This run uses the IHP SG13G2 PDK with a modified .lib file. The gates' delay, capacitance and power values were changed, so the results differ from those of the original IHP SG13G2. The other PDK files (.lef, .gds, wire RC) are unchanged.

--- src/rtl/memory_arbiter_pkg.sv ---
// Shared types and defaults for the two-port byte memory arbiter.
package mem_arb_pkg;

  localparam int DATA_W_DEF = 8;
  localparam int ADDR_W_DEF = 2;

  typedef enum logic [1:0] {
    IDLE   = 2'd0,
    ACCESS = 2'd1,
    RESP   = 2'd2
  } state_e;

  typedef enum logic {
    PORT_A = 1'b0,
    PORT_B = 1'b1
  } port_e;

  // A lone requester always wins; under contention the favoured port wins.
  function automatic port_e pick_port(input logic req_a, input logic req_b,
                                      input port_e fav);
    if (req_a && !req_b) return PORT_A;
    if (req_b && !req_a) return PORT_B;
    return fav;
  endfunction

endpackage

--- src/rtl/memory_arbiter_regfile.sv ---
// Byte storage: synchronous write, one access read port and one view read port.
module byte_regfile
  import mem_arb_pkg::*;
#(
  parameter int DATA_W = DATA_W_DEF,
  parameter int ADDR_W = ADDR_W_DEF
) (
  input  logic              clk,
  input  logic              reset,
  input  logic              i_we,
  input  logic [ADDR_W-1:0] i_waddr,
  input  logic [DATA_W-1:0] i_wdata,
  input  logic [ADDR_W-1:0] i_raddr,
  output logic [DATA_W-1:0] o_rdata,
  input  logic [ADDR_W-1:0] i_vaddr,
  output logic [DATA_W-1:0] o_vdata
);

  localparam int DEPTH = 2 ** ADDR_W;

  logic [DATA_W-1:0] r_mem [DEPTH];

  // Storage write; reset clears every entry so an aborted write leaves no trace.
  always_ff @(posedge clk or posedge reset) begin
    if (reset) begin
      for (int i = 0; i < DEPTH; i++) r_mem[i] <= '0;
    end else if (i_we) begin
      r_mem[i_waddr] <= i_wdata;
    end
  end

  assign o_rdata = r_mem[i_raddr];
  assign o_vdata = r_mem[i_vaddr];

endmodule

--- src/rtl/memory_arbiter.sv ---
// Two-port round-robin arbiter sequencing reads and writes into a byte regfile.
module memory_arbiter
  import mem_arb_pkg::*;
#(
  parameter int DATA_W = DATA_W_DEF,
  parameter int ADDR_W = ADDR_W_DEF
) (
  input  logic              clk,
  input  logic              reset,
  input  logic              a_req,
  input  logic              a_we,
  input  logic [ADDR_W-1:0] a_addr,
  input  logic [DATA_W-1:0] a_wdata,
  output logic              a_gnt,
  output logic              a_rvalid,
  output logic [DATA_W-1:0] a_rdata,
  input  logic              b_req,
  input  logic              b_we,
  input  logic [ADDR_W-1:0] b_addr,
  input  logic [DATA_W-1:0] b_wdata,
  output logic              b_gnt,
  output logic              b_rvalid,
  output logic [DATA_W-1:0] b_rdata,
  input  logic [ADDR_W-1:0] view_addr,
  output logic [DATA_W-1:0] view_data,
  output logic              busy
);

  state_e            r_state, w_state_nxt;
  port_e             r_owner, r_fav, w_pick;
  logic              r_we, w_take;
  logic [ADDR_W-1:0] r_addr;
  logic [DATA_W-1:0] r_wdata, r_a_rdata, r_b_rdata, w_rd_data;
  logic              w_access, w_wr_en;

  assign w_access = (r_state == ACCESS);
  assign w_wr_en  = w_access && r_we;

  byte_regfile #(.DATA_W(DATA_W), .ADDR_W(ADDR_W)) u_regfile (
    .clk     (clk),
    .reset   (reset),
    .i_we    (w_wr_en),
    .i_waddr (r_addr),
    .i_wdata (r_wdata),
    .i_raddr (r_addr),
    .o_rdata (w_rd_data),
    .i_vaddr (view_addr),
    .o_vdata (view_data)
  );

  // State register.
  always_ff @(posedge clk or posedge reset) begin
    if (reset) r_state <= IDLE;
    else       r_state <= w_state_nxt;
  end

  // Next state, new-request capture and handshake outputs.
  always_comb begin
    w_state_nxt = r_state;
    w_take      = 1'b0;
    w_pick      = pick_port(a_req, b_req, r_fav);
    a_gnt       = 1'b0;
    b_gnt       = 1'b0;
    a_rvalid    = 1'b0;
    b_rvalid    = 1'b0;
    busy        = 1'b0;
    case (r_state)
      IDLE: begin
        if (a_req || b_req) begin
          w_take      = 1'b1;
          w_state_nxt = ACCESS;
        end
      end
      ACCESS: begin
        busy        = 1'b1;
        a_gnt       = (r_owner == PORT_A);
        b_gnt       = (r_owner == PORT_B);
        w_state_nxt = RESP;
      end
      RESP: begin
        busy     = 1'b1;
        a_rvalid = !r_we && (r_owner == PORT_A);
        b_rvalid = !r_we && (r_owner == PORT_B);
        if (a_req || b_req) begin
          w_take      = 1'b1;
          w_state_nxt = ACCESS;
        end else begin
          w_state_nxt = IDLE;
        end
      end
      default: w_state_nxt = IDLE;
    endcase
  end

  // Latch the winning request's command so requesters may drop req after gnt.
  always_ff @(posedge clk or posedge reset) begin
    if (reset) begin
      r_owner <= PORT_A;
      r_we    <= 1'b0;
      r_addr  <= '0;
      r_wdata <= '0;
    end else if (w_take) begin
      r_owner <= w_pick;
      r_we    <= (w_pick == PORT_A) ? a_we    : b_we;
      r_addr  <= (w_pick == PORT_A) ? a_addr  : b_addr;
      r_wdata <= (w_pick == PORT_A) ? a_wdata : b_wdata;
    end
  end

  // Priority pointer flips toward the non-owner once an access executes.
  always_ff @(posedge clk or posedge reset) begin
    if (reset)         r_fav <= PORT_A;
    else if (w_access) r_fav <= (r_owner == PORT_A) ? PORT_B : PORT_A;
  end

  // Per-port read result registers, held until that port's next read.
  always_ff @(posedge clk or posedge reset) begin
    if (reset) begin
      r_a_rdata <= '0;
      r_b_rdata <= '0;
    end else if (w_access && !r_we) begin
      if (r_owner == PORT_A) r_a_rdata <= w_rd_data;
      else                   r_b_rdata <= w_rd_data;
    end
  end

  assign a_rdata = r_a_rdata;
  assign b_rdata = r_b_rdata;

endmodule

--- config.mk ---
export PLATFORM = ihp-sg13g2
export DESIGN_NAME = memory_arbiter
export DESIGN_NICKNAME = d
export VERILOG_FILES = /design/src/rtl/memory_arbiter_pkg.sv /design/src/rtl/memory_arbiter_regfile.sv /design/src/rtl/memory_arbiter.sv
export SDC_FILE = /design/constraint.sdc
export NUM_CORES = 1
export LEC_CHECK = 0
export ABC_AREA = 1
export BUFFER_PORTS_ARGS = -buffer_cell sg13g2_buf_2
export CAP_MARGIN = 20
export CORE_ASPECT_RATIO = 1.1
export CORE_MARGIN = 20
export CORE_UTILIZATION = 39
export CTS_CLUSTER_DIAMETER = 50
export DETAILED_ROUTE_END_ITERATION = 10
export GPL_ROUTABILITY_DRIVEN = 0
export HOLD_SLACK_MARGIN = 0.15
export LIB_FILES = /design/modified/sg13g2_stdcell_typ_1p20V_25C.lib
export PLACE_DENSITY_LB_ADDON = 0.2
export SLEW_MARGIN = 10
export SYNTH_ARGS = -nofsm -noshare
export SYNTH_HDL_FRONTEND = slang
export SYNTH_SLANG_ARGS = --single-unit
--- constraint.sdc ---
create_clock -name clk -period 1.6 [get_ports clk]
set_input_delay 0.24 -clock clk [delete_from_list [all_inputs] [get_ports clk]]
set_output_delay 0.24 -clock clk [all_outputs]
set_load 0.05 [all_outputs]
--- ihp-sg13g2_excerpts/config.mk ---
# From ihp-sg13g2/config.mk (excerpt)
# The design's config.mk overrides what is set with ?=.
export DONT_USE_CELLS += \
sg13g2_lgcp_1 \
sg13g2_sighold \
sg13g2_slgcp_1 \
sg13g2_dfrbp_2
export MIN_ROUTING_LAYER    ?= Metal2
export MAX_ROUTING_LAYER    ?= Metal5
--- ihp-sg13g2_excerpts/tech.lef ---
# From ihp-sg13g2/lef/sg13g2_tech.lef (excerpt)
LAYER Metal2
  TYPE ROUTING ;
  DIRECTION VERTICAL ;
  PITCH 0.48 ;
  WIDTH 0.20 ;
END Metal2
LAYER Metal3
  TYPE ROUTING ;
  DIRECTION HORIZONTAL ;
  PITCH 0.42 ;
  WIDTH 0.20 ;
END Metal3
LAYER Metal4
  TYPE ROUTING ;
  DIRECTION VERTICAL ;
  PITCH 0.48 ;
  WIDTH 0.20 ;
END Metal4
LAYER Metal5
  TYPE ROUTING ;
  DIRECTION HORIZONTAL ;
  PITCH 0.42 ;
  WIDTH 0.20 ;
END Metal5
# From ihp-sg13g2/lef/sg13g2_stdcell.lef (excerpt)
SITE CoreSite
  CLASS CORE ;
  SIZE 0.48 BY 3.78 ;
END CoreSite
--- ihp-sg13g2_excerpts/setRC.tcl ---
# From ihp-sg13g2/setRC.tcl (excerpt)
# kohm/um and pF/um, for estimates until the routed wires are extracted.
set_layer_rc -layer Metal2 -resistance 2.53519E-03 -capacitance 1.69121E-04
set_layer_rc -layer Metal3 -resistance 1.54329E-03 -capacitance 1.82832E-04
set_layer_rc -layer Metal4 -resistance 6.31424E-04 -capacitance 1.66454E-04
set_layer_rc -layer Metal5 -resistance 6.84051E-04 -capacitance 8.57431E-05
set_wire_rc -signal -resistance 2.07259E-03 -capacitance 1.73072E-04
set_wire_rc -clock -resistance 2.48603E-03 -capacitance 1.44812E-04
--- ihp-sg13g2_excerpts/modified/cells.lib ---
/* modified .lib: these are not the original PDK's values */
/* An excerpt, not the whole library; the values are the modified ones that the flow read. It holds,
   for a selection of cell families, the type with the most total area after synthesis (run 1). Some
   cells of the worst setup path after synthesis (run 1) are included. Delay tables are given for
   some arcs of that path, cut to the rows and columns near its slews and loads. The other tables
   are samples, cut to their first index points. Other cells, attributes and tables are omitted. */
/* /design/modified/sg13g2_stdcell_typ_1p20V_25C.lib (modified) */
library (sg13g2_stdcell_typ_1p20V_25C) {
  delay_model : table_lookup;
  capacitive_load_unit (1,pf);
  leakage_power_unit : "1pW";
  time_unit : "1ns";
  voltage_unit : "1V";
  input_threshold_pct_fall : 50;
  input_threshold_pct_rise : 50;
  nom_voltage : 1.2;
  output_threshold_pct_fall : 50;
  output_threshold_pct_rise : 50;
  slew_lower_threshold_pct_fall : 20;
  slew_lower_threshold_pct_rise : 20;
  slew_upper_threshold_pct_fall : 80;
  slew_upper_threshold_pct_rise : 80;
  power_lut_template (POWER_7x7ds1) {
    variable_1 : input_transition_time;
    variable_2 : total_output_net_capacitance;
  }
  lu_table_template (TIMING_DELAY_7x7ds1) {
    variable_1 : input_net_transition;
    variable_2 : total_output_net_capacitance;
  }
  power_lut_template (passive_POWER_7x1ds1) {
    variable_1 : input_transition_time;
  }
  cell (sg13g2_a21oi_1) {
    area : 9.072;
    cell_leakage_power : 219.796;
    pin (Y) {
      direction : "output";
      function : "!((A1*A2)+B1)";
      max_capacitance : 0.3;
      timing () {
        related_pin : "A1";
        timing_sense : negative_unate;
        timing_type : combinational;
        cell_rise (TIMING_DELAY_7x7ds1) {
          index_1 ("0.0186, 0.0966, 0.174");
          index_2 ("0.001, 0.0234, 0.039");
          values ( \
            "0.0497248, 0.189425, 0.28486", \
            "0.0770067, 0.223832, 0.319716", \
            "0.0919408, 0.252759, 0.349864" \
          );
        }
      }
    }
    pin (A1) {
      direction : "input";
      capacitance : 0.00316462;
    }
    pin (A2) {
      direction : "input";
      capacitance : 0.00320196;
    }
    pin (B1) {
      direction : "input";
      capacitance : 0.0030222;
    }
  }
  cell (sg13g2_buf_2) {
    area : 9.072;
    pin (X) {
      direction : "output";
      function : "A";
      max_capacitance : 0.6;
      timing () {
        related_pin : "A";
        timing_sense : positive_unate;
        timing_type : combinational;
        cell_fall (TIMING_DELAY_7x7ds1) {
          index_1 ("0.0186, 0.0966");
          index_2 ("0.001, 0.0468, 0.078");
          values ( \
            "0.0872982, 0.175272, 0.22552", \
            "0.13918, 0.229013, 0.279382" \
          );
        }
      }
    }
    pin (A) {
      direction : "input";
      capacitance : 0.00235733;
    }
  }
  cell (sg13g2_buf_8) {
    area : 23.5872;
    cell_leakage_power : 948.985;
    pin (X) {
      direction : "output";
      function : "A";
      max_capacitance : 2.4;
    }
    pin (A) {
      direction : "input";
      capacitance : 0.0077092;
    }
  }
  cell (sg13g2_dfrbpq_1) {
    area : 48.9888;
    cell_leakage_power : 1123.14;
    pin (Q) {
      direction : "output";
      function : "IQ";
      max_capacitance : 0.3;
      timing () {
        related_pin : "CLK";
        timing_sense : non_unate;
        timing_type : rising_edge;
        cell_rise (TIMING_DELAY_7x7ds1) {
          index_1 ("0.0186, 0.0966, 0.174");
          index_2 ("0.001, 0.0234, 0.039");
          values ( \
            "0.151623, 0.214909, 0.256926", \
            "0.188067, 0.251911, 0.29404", \
            "0.212965, 0.276693, 0.318811" \
          );
        }
      }
    }
    pin (CLK) {
      direction : "input";
      capacitance : 0.00224344;
      internal_power () {
        rise_power (passive_POWER_7x1ds1) {
          index_1 ("0.0186, 0.0966");
          values ( \
            "0.00983165, 0.00948784" \
          );
        }
      }
    }
    pin (D) {
      direction : "input";
      capacitance : 0.00114989;
    }
    pin (RESET_B) {
      direction : "input";
      capacitance : 0.00412019;
    }
    ff (IQ,IQN) {
      clear : "RESET_B'";
      clocked_on : "CLK";
      next_state : "D";
    }
  }
  cell (sg13g2_inv_1) {
    area : 5.4432;
    cell_leakage_power : 111.516;
    pin (Y) {
      direction : "output";
      function : "!(A)";
      max_capacitance : 0.3;
      timing () {
        related_pin : "A";
        timing_sense : negative_unate;
        timing_type : combinational;
        cell_fall (TIMING_DELAY_7x7ds1) {
          index_1 ("0.0186, 0.0966");
          index_2 ("0.001, 0.0234, 0.039");
          values ( \
            "0.0200826, 0.0728697, 0.107674", \
            "0.040081, 0.119028, 0.157037" \
          );
        }
      }
      internal_power () {
        related_pin : "A";
        rise_power (POWER_7x7ds1) {
          index_1 ("0.0186, 0.0966, 0.174");
          index_2 ("0.001, 0.0234");
          values ( \
            "0.00136653, 0.00175728", \
            "0.00136613, 0.00153977", \
            "0.00153126, 0.00148964" \
          );
        }
      }
    }
    pin (A) {
      direction : "input";
      capacitance : 0.00217926;
    }
  }
  cell (sg13g2_nand2_2) {
    area : 10.8864;
    cell_leakage_power : 314.766;
    pin (Y) {
      direction : "output";
      function : "!(A*B)";
      max_capacitance : 0.6;
      timing () {
        related_pin : "A";
        timing_sense : negative_unate;
        timing_type : combinational;
        cell_rise (TIMING_DELAY_7x7ds1) {
          index_1 ("0.0186, 0.0966");
          index_2 ("0.001, 0.0468");
          values ( \
            "0.0345517, 0.146511", \
            "0.0658625, 0.218605" \
          );
        }
      }
    }
    pin (A) {
      direction : "input";
      capacitance : 0.00559162;
    }
    pin (B) {
      direction : "input";
      capacitance : 0.00571313;
    }
  }
  cell (sg13g2_nor2_1) {
    area : 7.2576;
    cell_leakage_power : 107.801;
    pin (Y) {
      direction : "output";
      function : "!(A+B)";
      max_capacitance : 0.3;
      timing () {
        related_pin : "A";
        timing_sense : negative_unate;
        timing_type : combinational;
        cell_rise (TIMING_DELAY_7x7ds1) {
          index_1 ("0.0186, 0.0966, 0.174");
          index_2 ("0.001, 0.0234, 0.039");
          values ( \
            "0.0478206, 0.197125, 0.299473", \
            "0.0747961, 0.232606, 0.335298", \
            "0.0894535, 0.263563, 0.367566" \
          );
        }
      }
      timing () {
        related_pin : "B";
        timing_sense : negative_unate;
        timing_type : combinational;
        cell_rise (TIMING_DELAY_7x7ds1) {
          index_1 ("0.0186, 0.0966, 0.174");
          index_2 ("0.039, 0.0648");
          values ( \
            "0.294094, 0.463049", \
            "0.334454, 0.50406", \
            "0.373839, 0.543364" \
          );
        }
      }
      internal_power () {
        related_pin : "B";
        rise_power (POWER_7x7ds1) {
          index_1 ("0.0186, 0.0966, 0.174");
          index_2 ("0.001, 0.0234, 0.039");
          values ( \
            "0.00343525, 0.00407778, 0.00408163", \
            "0.00330696, 0.00368824, 0.00374286", \
            "0.00354394, 0.00365422, 0.0036835" \
          );
        }
      }
    }
    pin (A) {
      direction : "input";
      capacitance : 0.00261498;
    }
    pin (B) {
      direction : "input";
      capacitance : 0.00251039;
    }
  }
  cell (sg13g2_xor2_1) {
    area : 14.5152;
    cell_leakage_power : 430.624;
    pin (X) {
      direction : "output";
      function : "(A^B)";
      max_capacitance : 0.3;
      timing () {
        related_pin : "A";
        timing_sense : non_unate;
        timing_type : combinational;
        cell_rise (TIMING_DELAY_7x7ds1) {
          index_1 ("0.0186, 0.0966, 0.174");
          index_2 ("0.001, 0.0234");
          values ( \
            "0.0763441, 0.247867", \
            "0.113541, 0.290897", \
            "0.136305, 0.327119" \
          );
        }
      }
    }
    pin (A) {
      direction : "input";
      capacitance : 0.00407914;
    }
    pin (B) {
      direction : "input";
      capacitance : 0.00364628;
    }
  }
}
# results with the modified .lib
Word level (Yosys, flattened, before mapping) --
Cells that the tools add are included.
Storage, ports and cells: bits in registers 63, bits in latches 0, bits in writable memories 0, ROM bits 0, output and inout bits 29, memories 0
Operators by class: add/subtract/negate cells 0, multipliers 0, divide/modulo/power cells 0, magnitude comparators 3, equal/unequal tests 3, shift operators 0, multiplexer cells 30, bitwise gates (word level) 3, reductions and logical operators 16
Operators with widths (count):
- two-way mux 8 bit | 6
- binary-select mux 8 bit (select 2 bit) | 2
- bitwise mux 32 bit | 1
- two-way mux 1 bit | 17
- demux 8 bit (select 2 bit) | 1
- logical AND 1 bit | 7
- greater-or-equal comparator 3 bit, second input constant | 2
- inverter 2 -> 3 bit | 2
- one-hot mux 2 bit (3 select lines) | 1
- two-way mux 2 bit | 2
- AND reduction 2 bit | 2
- OR reduction 2 bit | 2
- zero test 1 bit | 3
- < comparator 3 x 1 -> 1 bit, second input constant | 1
- == test 2 x 1 -> 1 bit, second input constant | 1
- == test 2 bit, second input constant | 1
- zero test 2 bit | 1
- != test 2 bit, second input constant | 1
- logical OR 1 bit | 1
- inverter 1 bit | 1

Logic depth before layout (Yosys ltp) --
Gate-level depths: netlist (run 1).
word-level depth 7, mapped depth 9, depth with buffers taken out 8

Hierarchy --
From an unflattened synthesis (run 1), not the netlist that was laid out.
Unflattened totals: cells, all modules 493, area, all modules 6580.8 um^2
By module, submodules not included:
- byte_regfile | times used 1, cells an instance 301, area an instance 3741.3 um^2
- memory_arbiter | times used 1, cells an instance 192, area an instance 2839.5 um^2

Least setup slack after synthesis (run 1) --
Ideal clock, no wire load.
path kind input-to-output, start in view_addr[0], end out view_data[6], arrival 1.110 ns, data required time 1.360 ns, setup slack 0.250 ns, cell stages on the path 6, cell sequence buf_2 inv_1 buf_2 nor2_1 nor3_1 nor2_1
On the way: cells in the longest elaborated chain, start to end 4
Ends and longest elaborated chain:
- from (decl) | line memory_arbiter.sv:24 | input logic [ADDR_W-1:0] view_addr,
- inverter 2 -> 3 bit (implied by the code) | line memory_arbiter_regfile.sv:33 | assign o_vdata = r_mem[i_vaddr];
- binary-select mux 8 bit (select 2 bit) | line memory_arbiter_regfile.sv:33
- two-way mux 8 bit (implied by the code) (2 in series) | line memory_arbiter_regfile.sv:33
- to (decl) | line memory_arbiter.sv:25 | output logic [DATA_W-1:0] view_data,
No other way between the ends. The select of a mux whose other input is x is not followed.

Worst setup path after layout (run 1) --
start reg u_regfile.r_mem[21] (netlist name), end out view_data[5]
On the way: cells in the longest elaborated chain, start to end 3
Ends and longest elaborated chain:
- from (decl) | line memory_arbiter_regfile.sv:21 | logic [DATA_W-1:0] r_mem [DEPTH];
- from (signal, indexed assignment) | line memory_arbiter_regfile.sv:28 | r_mem[i_waddr] <= i_wdata;
- binary-select mux 8 bit (select 2 bit) | line memory_arbiter_regfile.sv:33
- two-way mux 8 bit (implied by the code) (2 in series) | line memory_arbiter_regfile.sv:33
No other way between the ends. The select of a mux whose other input is x is not followed.

The excerpt's cells in the synthesized netlist (run 1) --
Instances and area:
- dfrbpq_1 | count 63, area 3086.3 um^2
- nor2_1 | count 136, area 987.0 um^2
- inv_1 | count 102, area 555.2 um^2
- a21oi_1 | count 61, area 553.4 um^2
- buf_8 | count 8, area 188.7 um^2
- buf_2 | count 6, area 54.4 um^2
- xor2_1 | count 1, area 14.5 um^2
- nand2_2 | count 1, area 10.9 um^2
- types not in the excerpt (11) | count 98, area 927.1 um^2
- total | count 476, area 6377.6 um^2

Cell delays on the worst setup path before layout (run 1) --
Ideal clock, no wire load.
Launch: path kind input-to-output, arrival at the input port 0.2400 ns
Arcs:
- buf_2 | pins A->X, edges rise->rise, input slew 0.0000 ns, fanout 8, load capacitance 0.0198 pF, arc delay 0.1085 ns
- inv_1 | pins A->Y, edges rise->fall, input slew 0.0729 ns, fanout 7, load capacitance 0.0182 pF, arc delay 0.0884 ns
- buf_2 | pins A->X, edges fall->fall, input slew 0.0704 ns, fanout 10, load capacitance 0.0247 pF, arc delay 0.1678 ns
- nor2_1 | pins A->Y, edges fall->rise, input slew 0.0731 ns, fanout 1, load capacitance 0.0026 pF, arc delay 0.0775 ns
- nor3_1 | pins C->Y, edges rise->fall, input slew 0.0522 ns, fanout 1, load capacitance 0.0024 pF, arc delay 0.0431 ns
- nor2_1 | pins B->Y, edges fall->rise, input slew 0.0540 ns, fanout 1, load capacitance 0.0500 pF, arc delay 0.3846 ns
End of the path: arrival 1.1099 ns, data required time 1.3600 ns, setup slack 0.2501 ns

# results with the modified .lib
==> results.cfg, run 1 <==
[outcome]
status = finished, violations left
violations = fanout limit

[critical_path]
cp_max_fo = 2
start_kind = flip-flop
crit_path_end_kind = output pin
crit_arrival_ps = 1230
worst_path_most_repeated_cell = nor2_1
ff2ff_path_depth = 6
worstReg2RegStart = r_fav
cp.required_ps = 1360
cpPeakStageDelay_ps = 250
path_class = flip-flop to output pin
crit_slowest_cell = buf_4
cp_cell_sequence = inv_1, nor2_1, nor3_1, nor2_1, buf_4
reg2reg_slack_ps = 150
timing.rr.end = r_we

[placed_design]
place_inst = 557
portBuffers = 56
dpl.hpwl_mm = 10.26
pre_cts_ws_ps = 194.9
placed_cell_area_mm2 = 0.006980

[grt]
grt_usage_pct = 6.512
use_metal2_pct = 16.37
grt_pass1_wl_mm = 20.87
grt_start_max_net_pins = 17
antenna_found_initial = 0
grt_use_metal3_pct = 10.06
busiest_layer = Metal2
grt_pass1_vias = 3361
use_metal4_pct = 0.3497
grt_overflow = 0

[sta]
slew_viol_final = 0
max_slew_margin_pct = 88.78
max_freq_mhz = 678.5
fin_ws_ps = 126.2
fin_crit_ps = 1474
final.setup_skew_ps = 4.853
setup_viol = 0
min_period_over_period_pct = 92.11
rsz0062_at_grt = no
setup_tns_ps = 0
drv_fanout = 1
finalHoldViolCount = 0
worst_pin_slew_ps = 281.3
fin_hold_ws_ps = 257.7

[final_layout]
fillers = 938
drive_above_1_share_pct = 17.20
syn_to_final_growth_pct = 22.76
final_cell_mix = 135 x nor2_1, 102 x inv_1, 63 x dfrbpq_1
design_area_mm2 = 0.007829
fin_nets = 628
stdcell_count = 599
final_util_pct = 50.16
antennaDiodeCount = 0
mostFrequentLayoutCell = nor2_1

[route]
routedWlPerCell_um = 21.96
routed_wl_mm = 13.16
wl_metal4_um = 382
drt-metal2-wl_mm = 7.261
via_per_inst = 5.471
ant_nets = 0
drtPass1Iterations = 4
drt_iter0_drc = 157
vias = 3277
drc = 0
dr_wl_metal3_mm = 5.511

[logic_synthesis]
netlist_area_mm2 = 0.006378
syn_nets = 504
synth_comb_area_leader = simple AND/OR/NAND/NOR gates
ys_types = 19
synthFlopType = dfrbpq_1
synth_compound_area_share_pct = 9.302
synthMuxAreaShare_pct = 0
syn_inst = 476
yosysSeqAreaShare_pct = 48.39
ys_warn_count = 1
ys_ff_latch = 63
avgSynthCellArea_um2 = 13.40
synthXorXnorAreaFrac_pct = 0.2276
synthSimpleGateAreaFrac_pct = 28.31

[die]
dieArea_mm2 = 0.02819
chipHeight_um = 174.1
nWellTaps = 0
coreArea_mm2 = 0.01561
rows = 34
io_pins = 57
die_w_um = 161.9
initial_core_util_pct = 40.86

[clock_tree]
clockBufferDepth = 2
cts_num_sinks = 63
cts_tree = done
root_buffer = buf_4
htreeDepth = 4
clk_latency_ps = 470
cts_made_buffers = 17
cts.clk_slew.worst_paths_ps = 50

[flow_run]
drv_cap = 0

[pwr]
leakagePower_nw = 1016
peakVddDrop_mv = 9.625
p_total_mw = 6.486
power_density_mw_per_mm2 = 828.5

[min_path]
min_delay_path_depth = 4
hold_path_class = input pin to flip-flop
hold_end = r_state[0]
min-delay-start = a_req
[worst max-delay path by stage]
| stage | slack (ps) | start | to |
|---|---|---|---|
| 2_1_floorplan | 250 | view_addr[0] | view_data[6] |
| 3_3_place_gp | 280 | view_addr[0] | view_data[4] |
| 3_5_place_dp | 190 | view_addr[0] | view_data[0] |
| 4_1_cts | 30 | r_fav | r_we |
| 5_1_grt | 4 | r_state[0] | b_gnt |
| 6_report | 130 | u_regfile.r_mem[21] | view_data[5] |
[flip-flops by register name, summed over array words and instances, names as in the netlist]
| name | cells |
|---|---|
| r_fav | 1 |
| r_addr | 2 |
| r_owner | 1 |
| r_wdata | 8 |
| u_regfile.r_mem | 32 |
| r_we | 1 |
| r_state | 2 |
| a_rdata | 8 |
| b_rdata | 8 |
[cell usage after synthesis, types with 2 or more instances]
library cell	number	area, µm²
nor3_1	62	562.5
inv_4	2	21.77
nor2_2	6	65.32
nor2b_2	2	25.40
nor2_1	136	987.0
buf_2	6	54.43
dfrbpq_1	63	3086
buf_1	7	50.80
nor4_1	2	21.77
a21oi_1	61	553.4
nor3_2	2	32.66
nor2b_1	11	99.79
inv_1	102	555.2
a21oi_2	2	29.03
buf_8	8	188.7
[routing by layer]
metal | up-vias | part of all wire [%]
Metal3 | 51 | 42
Metal2 | 1466 | 55
Metal5 | - | 0
Metal1 | 1760 | -
Metal4 | 0 | 2.9
[worst max-delay path: cells and delay by family, from the launching register on]
kind / cells / cell delay (ps)
buffers and inverters: 2 / 310
flip-flops: 1 / 180
AND/OR/NAND/NOR: 3 / 270
[report_power, final]
part / internal, mW / switching, mW
Sequential: 2.68 / 0.220
Combinational: 0.923 / 1.34
Clock: 0.936 / 0.385
[layout make-up]
| type | count | area, µm² | area share [%] |
|---|---|---|---|
| Sequential cell | 63 | 3086 | 39.42 |
| Multi-Input combinational cell | 287 | 2428 | 31.01 |
| Timing Repair Buffer | 126 | 1330 | 16.99 |
| Inverter | 105 | 584.2 | 7.462 |
| Clock buffer | 18 | 401.0 | 5.122 |
[cell families (layout without fill, tap and decap cells)]
kind of cell    after synthesis  after routing
xor+xnor                      1              1
flops                        63             63
compound gates               64             64
simple gates                222            222
buf+inv                     126            249
[timing repair]
action | CTS | global route
endpoints found under the hold margin | 13 | 0
hold buffers | 24 | 0
endpoints found under the setup margin | 0 | 5
resized for setup | 0 | 11
setup buffers | 0 | 0
Note: power is estimated with default switching activity, not from simulation.
==> inputs of run 2 (changes only) <==
==> constraint.sdc (replaced) <==
create_clock -name clk -period 1.6 [get_ports clk]
set_input_delay 0.08 -clock clk [delete_from_list [all_inputs] [get_ports clk]]
set_output_delay 0.08 -clock clk [all_outputs]
set_load 0.05 [all_outputs]
# results with the modified .lib
==> results.cfg, run 2 (synthesized netlist as in run 1, its figures left out) <==
[outcome]
status = finished, violations left
violations = fanout limit

[route]
drt_iter0_drc = 171
drc = 0
dr_wl_metal3_mm = 5.819
drtPass1Iterations = 4
wl_metal4_um = 227
via_per_inst = 5.570
vias = 3364
ant_nets = 0
routedWlPerCell_um = 22.02
drt-metal2-wl_mm = 7.256
routed_wl_mm = 13.30

[die]
rows = 34
chipHeight_um = 174.1
initial_core_util_pct = 40.86
die_w_um = 161.9
dieArea_mm2 = 0.02819
coreArea_mm2 = 0.01561
io_pins = 57
nWellTaps = 0

[critical_path]
start_kind = input pin
setup.worst_path.start = a_req
worstReg2RegStart = r_fav
crit_family = buffers and inverters
path_class = input pin to flip-flop
ff2ff_path_depth = 6
cp_num_buf_inv = 5
crit_path_end_kind = flip-flop
cpPeakStageDelay_ps = 590
crit_arrival_ps = 1950
cp.required_ps = 1960
reg2reg_slack_ps = 150
critical_path_depth = 8
timing.rr.end = r_we
crit_end = r_we
cp_cell_sequence = buf_2, dlygate4sd3_1, inv_1, a21oi_2, buf_2, nor2b_1, a21oi_1, dlygate4sd3_1
cp_max_fo = 6
crit_slowest_cell = dlygate4sd3_1

[grt]
grt_usage_pct = 6.508
grt_overflow = 0
antenna_found_initial = 0
grt_pass1_wl_mm = 21.14
grt_start_max_net_pins = 17
grt_pass1_vias = 3406

[clock_tree]
cts.clk_slew.worst_paths_ps = 50
root_buffer = buf_4
cts_tree = done
htreeDepth = 4
clk_latency_ps = 480
cts_num_sinks = 63
clockBufferDepth = 2
cts_made_buffers = 17

[min_path]
min-delay-start = r_state[1]
hold_path_class = flip-flop to flip-flop

[final_layout]
top_register = u_regfile.r_mem
fillers = 920
fin_nets = 633
drive_above_1_share_pct = 17.22
final_cell_mix = 135 x nor2_1, 102 x inv_1, 63 x dfrbpq_1, 63 x buf_2, 62 x nor3_1
antennaDiodeCount = 0
largest_register_ffs = 32
syn_to_final_growth_pct = 24.38
mostFrequentLayoutCell = nor2_1

[sta]
fin_crit_ps = 1587
slew_viol_final = 0
min_period_over_period_pct = 99.20
max_freq_mhz = 630.0
finalHoldViolCount = 0
fin_hold_ws_ps = 301.9
worst_pin_slew_ps = 290.4
max_slew_margin_pct = 88.42
setup_tns_ps = 0
setup_viol = 0
drv_fanout = 1
final.setup_skew_ps = 6.821

[pwr]
power_density_mw_per_mm2 = 820.3
leakagePower_nw = 1009
peakVddDrop_mv = 13.67

[placed_design]
dpl.hpwl_mm = 10.27
portBuffers = 56

[flow_run]
drv_cap = 0
run 2: power breakdown:
group	internal, mW	switching, mW
combinational	0.938	1.32
sequential	2.68	0.244
clock	0.937	0.384
run 2: cell type report:
class / count / area, µm² / share of cell area (%)
clock buffer: 18 / 401.0 / 5.055
inverter: 105 / 584.2 / 7.365
multi-input combinational: 287 / 2433 / 30.67
timing repair buffer: 131 / 1428 / 18.00
sequential: 63 / 3086 / 38.91
run 2: stage by stage:
step | instances | setup slack [ps] | cell area (µm²) | utilization (%) | total power [mW]
2_1_floorplan | 476 | 421.3 | 6378 | - | 4.459
3_3_place_gp | 553 | 390.8 | 6920 | 44.34 | 5.059
3_5_place_dp | 553 | 373.3 | 6920 | 44.34 | 5.079
4_1_cts | 604 | 33.90 | 7860 | 50.36 | 6.510
5_1_grt | 604 | -63.03 | 7933 | 50.83 | 6.889
6_report | 604 | 12.76 | 7933 | 50.83 | 6.507
run 2: layer usage:
layer | GRT usage, % | share of wire, %
Metal5 | 0 | 0
Metal4 | 0 | 1.7
Metal3 | 10.27 | 44
Metal2 | 16.43 | 55
run 2: repair_timing:
item,in CTS,in global routing
hold buffers,33,0
hold endpoints to repair,16,0
setup endpoints to repair,0,3
setup buffers,0,0
resized for setup,0,15
run 2: worst min path at each step:
stage | to | cells after the start | slack [ps]
after CTS | r_state[1] | 1 | 310
after global routing | u_regfile.r_mem[7] | 2 | 330
after detailed placement | r_state[1] | 1 | 290
after floorplan | r_wdata[0] | 4 | 250
final | r_state[1] | 1 | 300
after global placement | r_state[1] | 1 | 280
==> inputs of run 3 (changes only) <==
--- a/config.mk
+++ b/config.mk
@@ -9,8 +9,7 @@
 export BUFFER_PORTS_ARGS = -buffer_cell sg13g2_buf_2
 export CAP_MARGIN = 20
 export CORE_ASPECT_RATIO = 1.1
-export CORE_MARGIN = 20
-export CORE_UTILIZATION = 39
+export CORE_UTILIZATION = 57
 export CTS_CLUSTER_DIAMETER = 50
 export DETAILED_ROUTE_END_ITERATION = 10
 export GPL_ROUTABILITY_DRIVEN = 0
# results with the modified .lib
==> results.cfg, run 3 (synthesized netlist as in run 1, its figures left out) <==
[clock_tree]
cts_made_buffers = 17
cts.clk_slew.worst_paths_ps = 50
cts_num_sinks = 63
clockBufferDepth = 2
clk_latency_ps = 480
root_buffer = buf_4
cts_tree = done
htreeDepth = 4

[critical_path]
crit_family = buffers and inverters
cpPeakStageDelay_ps = 590
path_class = input pin to flip-flop
crit_arrival_ps = 2030
cp.required_ps = 1960
worst_path_most_repeated_cell = dlygate4sd3_1
cp_cell_sequence = buf_2, dlygate4sd3_1, inv_1, a21oi_2, buf_8, nor2b_1, a21oi_1, dlygate4sd3_1
crit_slowest_cell = dlygate4sd3_1
reg2reg_slack_ps = 60
crit_path_end_kind = flip-flop
worstReg2RegStart = r_fav
start_kind = input pin
cp_max_fo = 7
cp_num_buf_inv = 5
timing.rr.end = r_wdata[3]
ff2ff_path_depth = 7

[sta]
fin_hold_ws_ps = 260.3
finalHoldViolCount = 0
worst_pin_slew_ps = 270.7
fin_crit_ps = 1672
final.setup_skew_ps = 5.925
setup_viol = 5
min_period_over_period_pct = 104.5
slew_viol_final = 0
fin_ws_ps = -71.86
drv_fanout = 1
max_freq_mhz = 598.1
max_slew_margin_pct = 89.20

[pwr]
net-switching-power_mw = 1.980
pwr-share-seq_pct = 44.3
p_int_mw = 4.591
peakVddDrop_mv = 7.146
comb_power_share_pct = 35.6
leakagePower_nw = 411.3
clock_power_share_pct = 20.1
switching_share_pct = 30.13
power_density_mw_per_mm2 = 829.6

[route]
drc = 0
dr_wl_metal3_mm = 5.166
routedWlPerCell_um = 21.62
drt_iter0_drc = 241
drtPass1Iterations = 4
routed_wl_mm = 13.02
vias = 3416
via_per_inst = 5.674
drt-metal2-wl_mm = 7.262
wl_metal4_um = 589
ant_nets = 0

[final_layout]
syn_to_final_growth_pct = 24.21
drive_above_1_share_pct = 17.61
largest_register_ffs = 32
mostFrequentLayoutCell = nor2_1
top_register = u_regfile.r_mem
final_cell_mix = 135 x nor2_1, 102 x inv_1, 63 x dfrbpq_1, 63 x buf_2, 61 x nor3_1
antennaDiodeCount = 0
fin_nets = 631

[grt]
antenna_found_initial = 0
grt_pass1_wl_mm = 20.79
grt_start_max_net_pins = 17
grt_overflow = 0
grt_pass1_vias = 3359
grt_usage_pct = 9.265

[die]
die_w_um = 135.9
io_pins = 57
coreArea_mm2 = 0.01062
chipHeight_um = 145.9
dieArea_mm2 = 0.01983
nWellTaps = 0
rows = 28
initial_core_util_pct = 60.06

[min_path]
min-delay-start = b_req
min_delay_path_depth = 6
hold_end = r_addr[0]
hold_path_class = input pin to flip-flop

[placed_design]
dpl.hpwl_mm = 9.295
pre_cts_ws_ps = 381.2
portBuffers = 56

[outcome]
violations = fanout limit, setup timing
status = finished, violations left

[flow_run]
drv_cap = 0
run 3: cell count changes in the layout (fill, tap and decap cells not counted), sizes merged:
cell / delta
dlygate4sd3: -2
buf: -1
dlygate4sd2: +1
run 3: metrics by stage:
step	cells	util, %	TNS [ps]	cell area, µm²	power (mW)
2_1_floorplan	476	-	0	6378	4.459
3_3_place_gp	552	64.97	0	6898	5.004
3_5_place_dp	552	64.97	0	6898	5.062
4_1_cts	602	73.67	0	7822	6.524
5_1_grt	602	74.61	-342.2	7922	6.939
6_report	602	74.61	-119.5	7922	6.572
run 3: repair_timing:
action | 4_1_cts | 5_1_grt
setup buffers | 0 | 0
hold buffers | 32 | 0
endpoints found under the setup margin | 0 | 11
hold endpoints to repair | 18 | 0
gates resized for setup | 0 | 18
run 3: worst register-to-register path, stage by stage (launching register included):
cell and delay [ps]:
dfrbpq_1 210, inv_1 90, nor2_2 150, buf_8 170, nor3_1 50, nor2b_1 90, a21oi_1 100, dlygate4sd3_1 570
run 3: layout make-up:
class	instances	area, µm²
Fill cell	485	2696
Inverter	105	584.2
Sequential cell	63	3086
Timing Repair Buffer	129	1410
Clock buffer	18	401.0
Multi-Input combinational cell	287	2440
run 3: how the worst max path moves through the flow:
stage	startpoint	end	slack, ps	depth (start not counted)
after floorplan	reset	a_rdata[0]	420	1
final	a_req	r_wdata[3]	-70	8
after global placement	r_state[0]	u_regfile.r_mem[23]	460	9
after CTS	a_req	r_we	20	8
after detailed placement	r_state[0]	a_rdata[7]	380	7
after global routing	a_req	r_wdata[3]	-130	8
run 3: power groups by stage:
| stage | sequential (mW) | combinational (mW) | clock (mW) |
|---|---|---|---|
| 2_1_floorplan | 3.18 | 1.28 | 0 |
| 3_3_place_gp | 2.92 | 2.08 | 0 |
| 3_5_place_dp | 2.93 | 2.13 | 0 |
| 4_1_cts | 2.91 | 2.28 | 1.33 |
| 5_1_grt | 2.97 | 2.56 | 1.41 |
| 6_report | 2.91 | 2.34 | 1.32 |
run 3: metal layers:
layer	part of all wire [%]	track usage [%]	up-vias
Metal5	0	0	-
Metal1	-	-	1765
Metal2	56	24.39	1555
Metal3	40	13.62	96
Metal4	4.5	0.09099	0
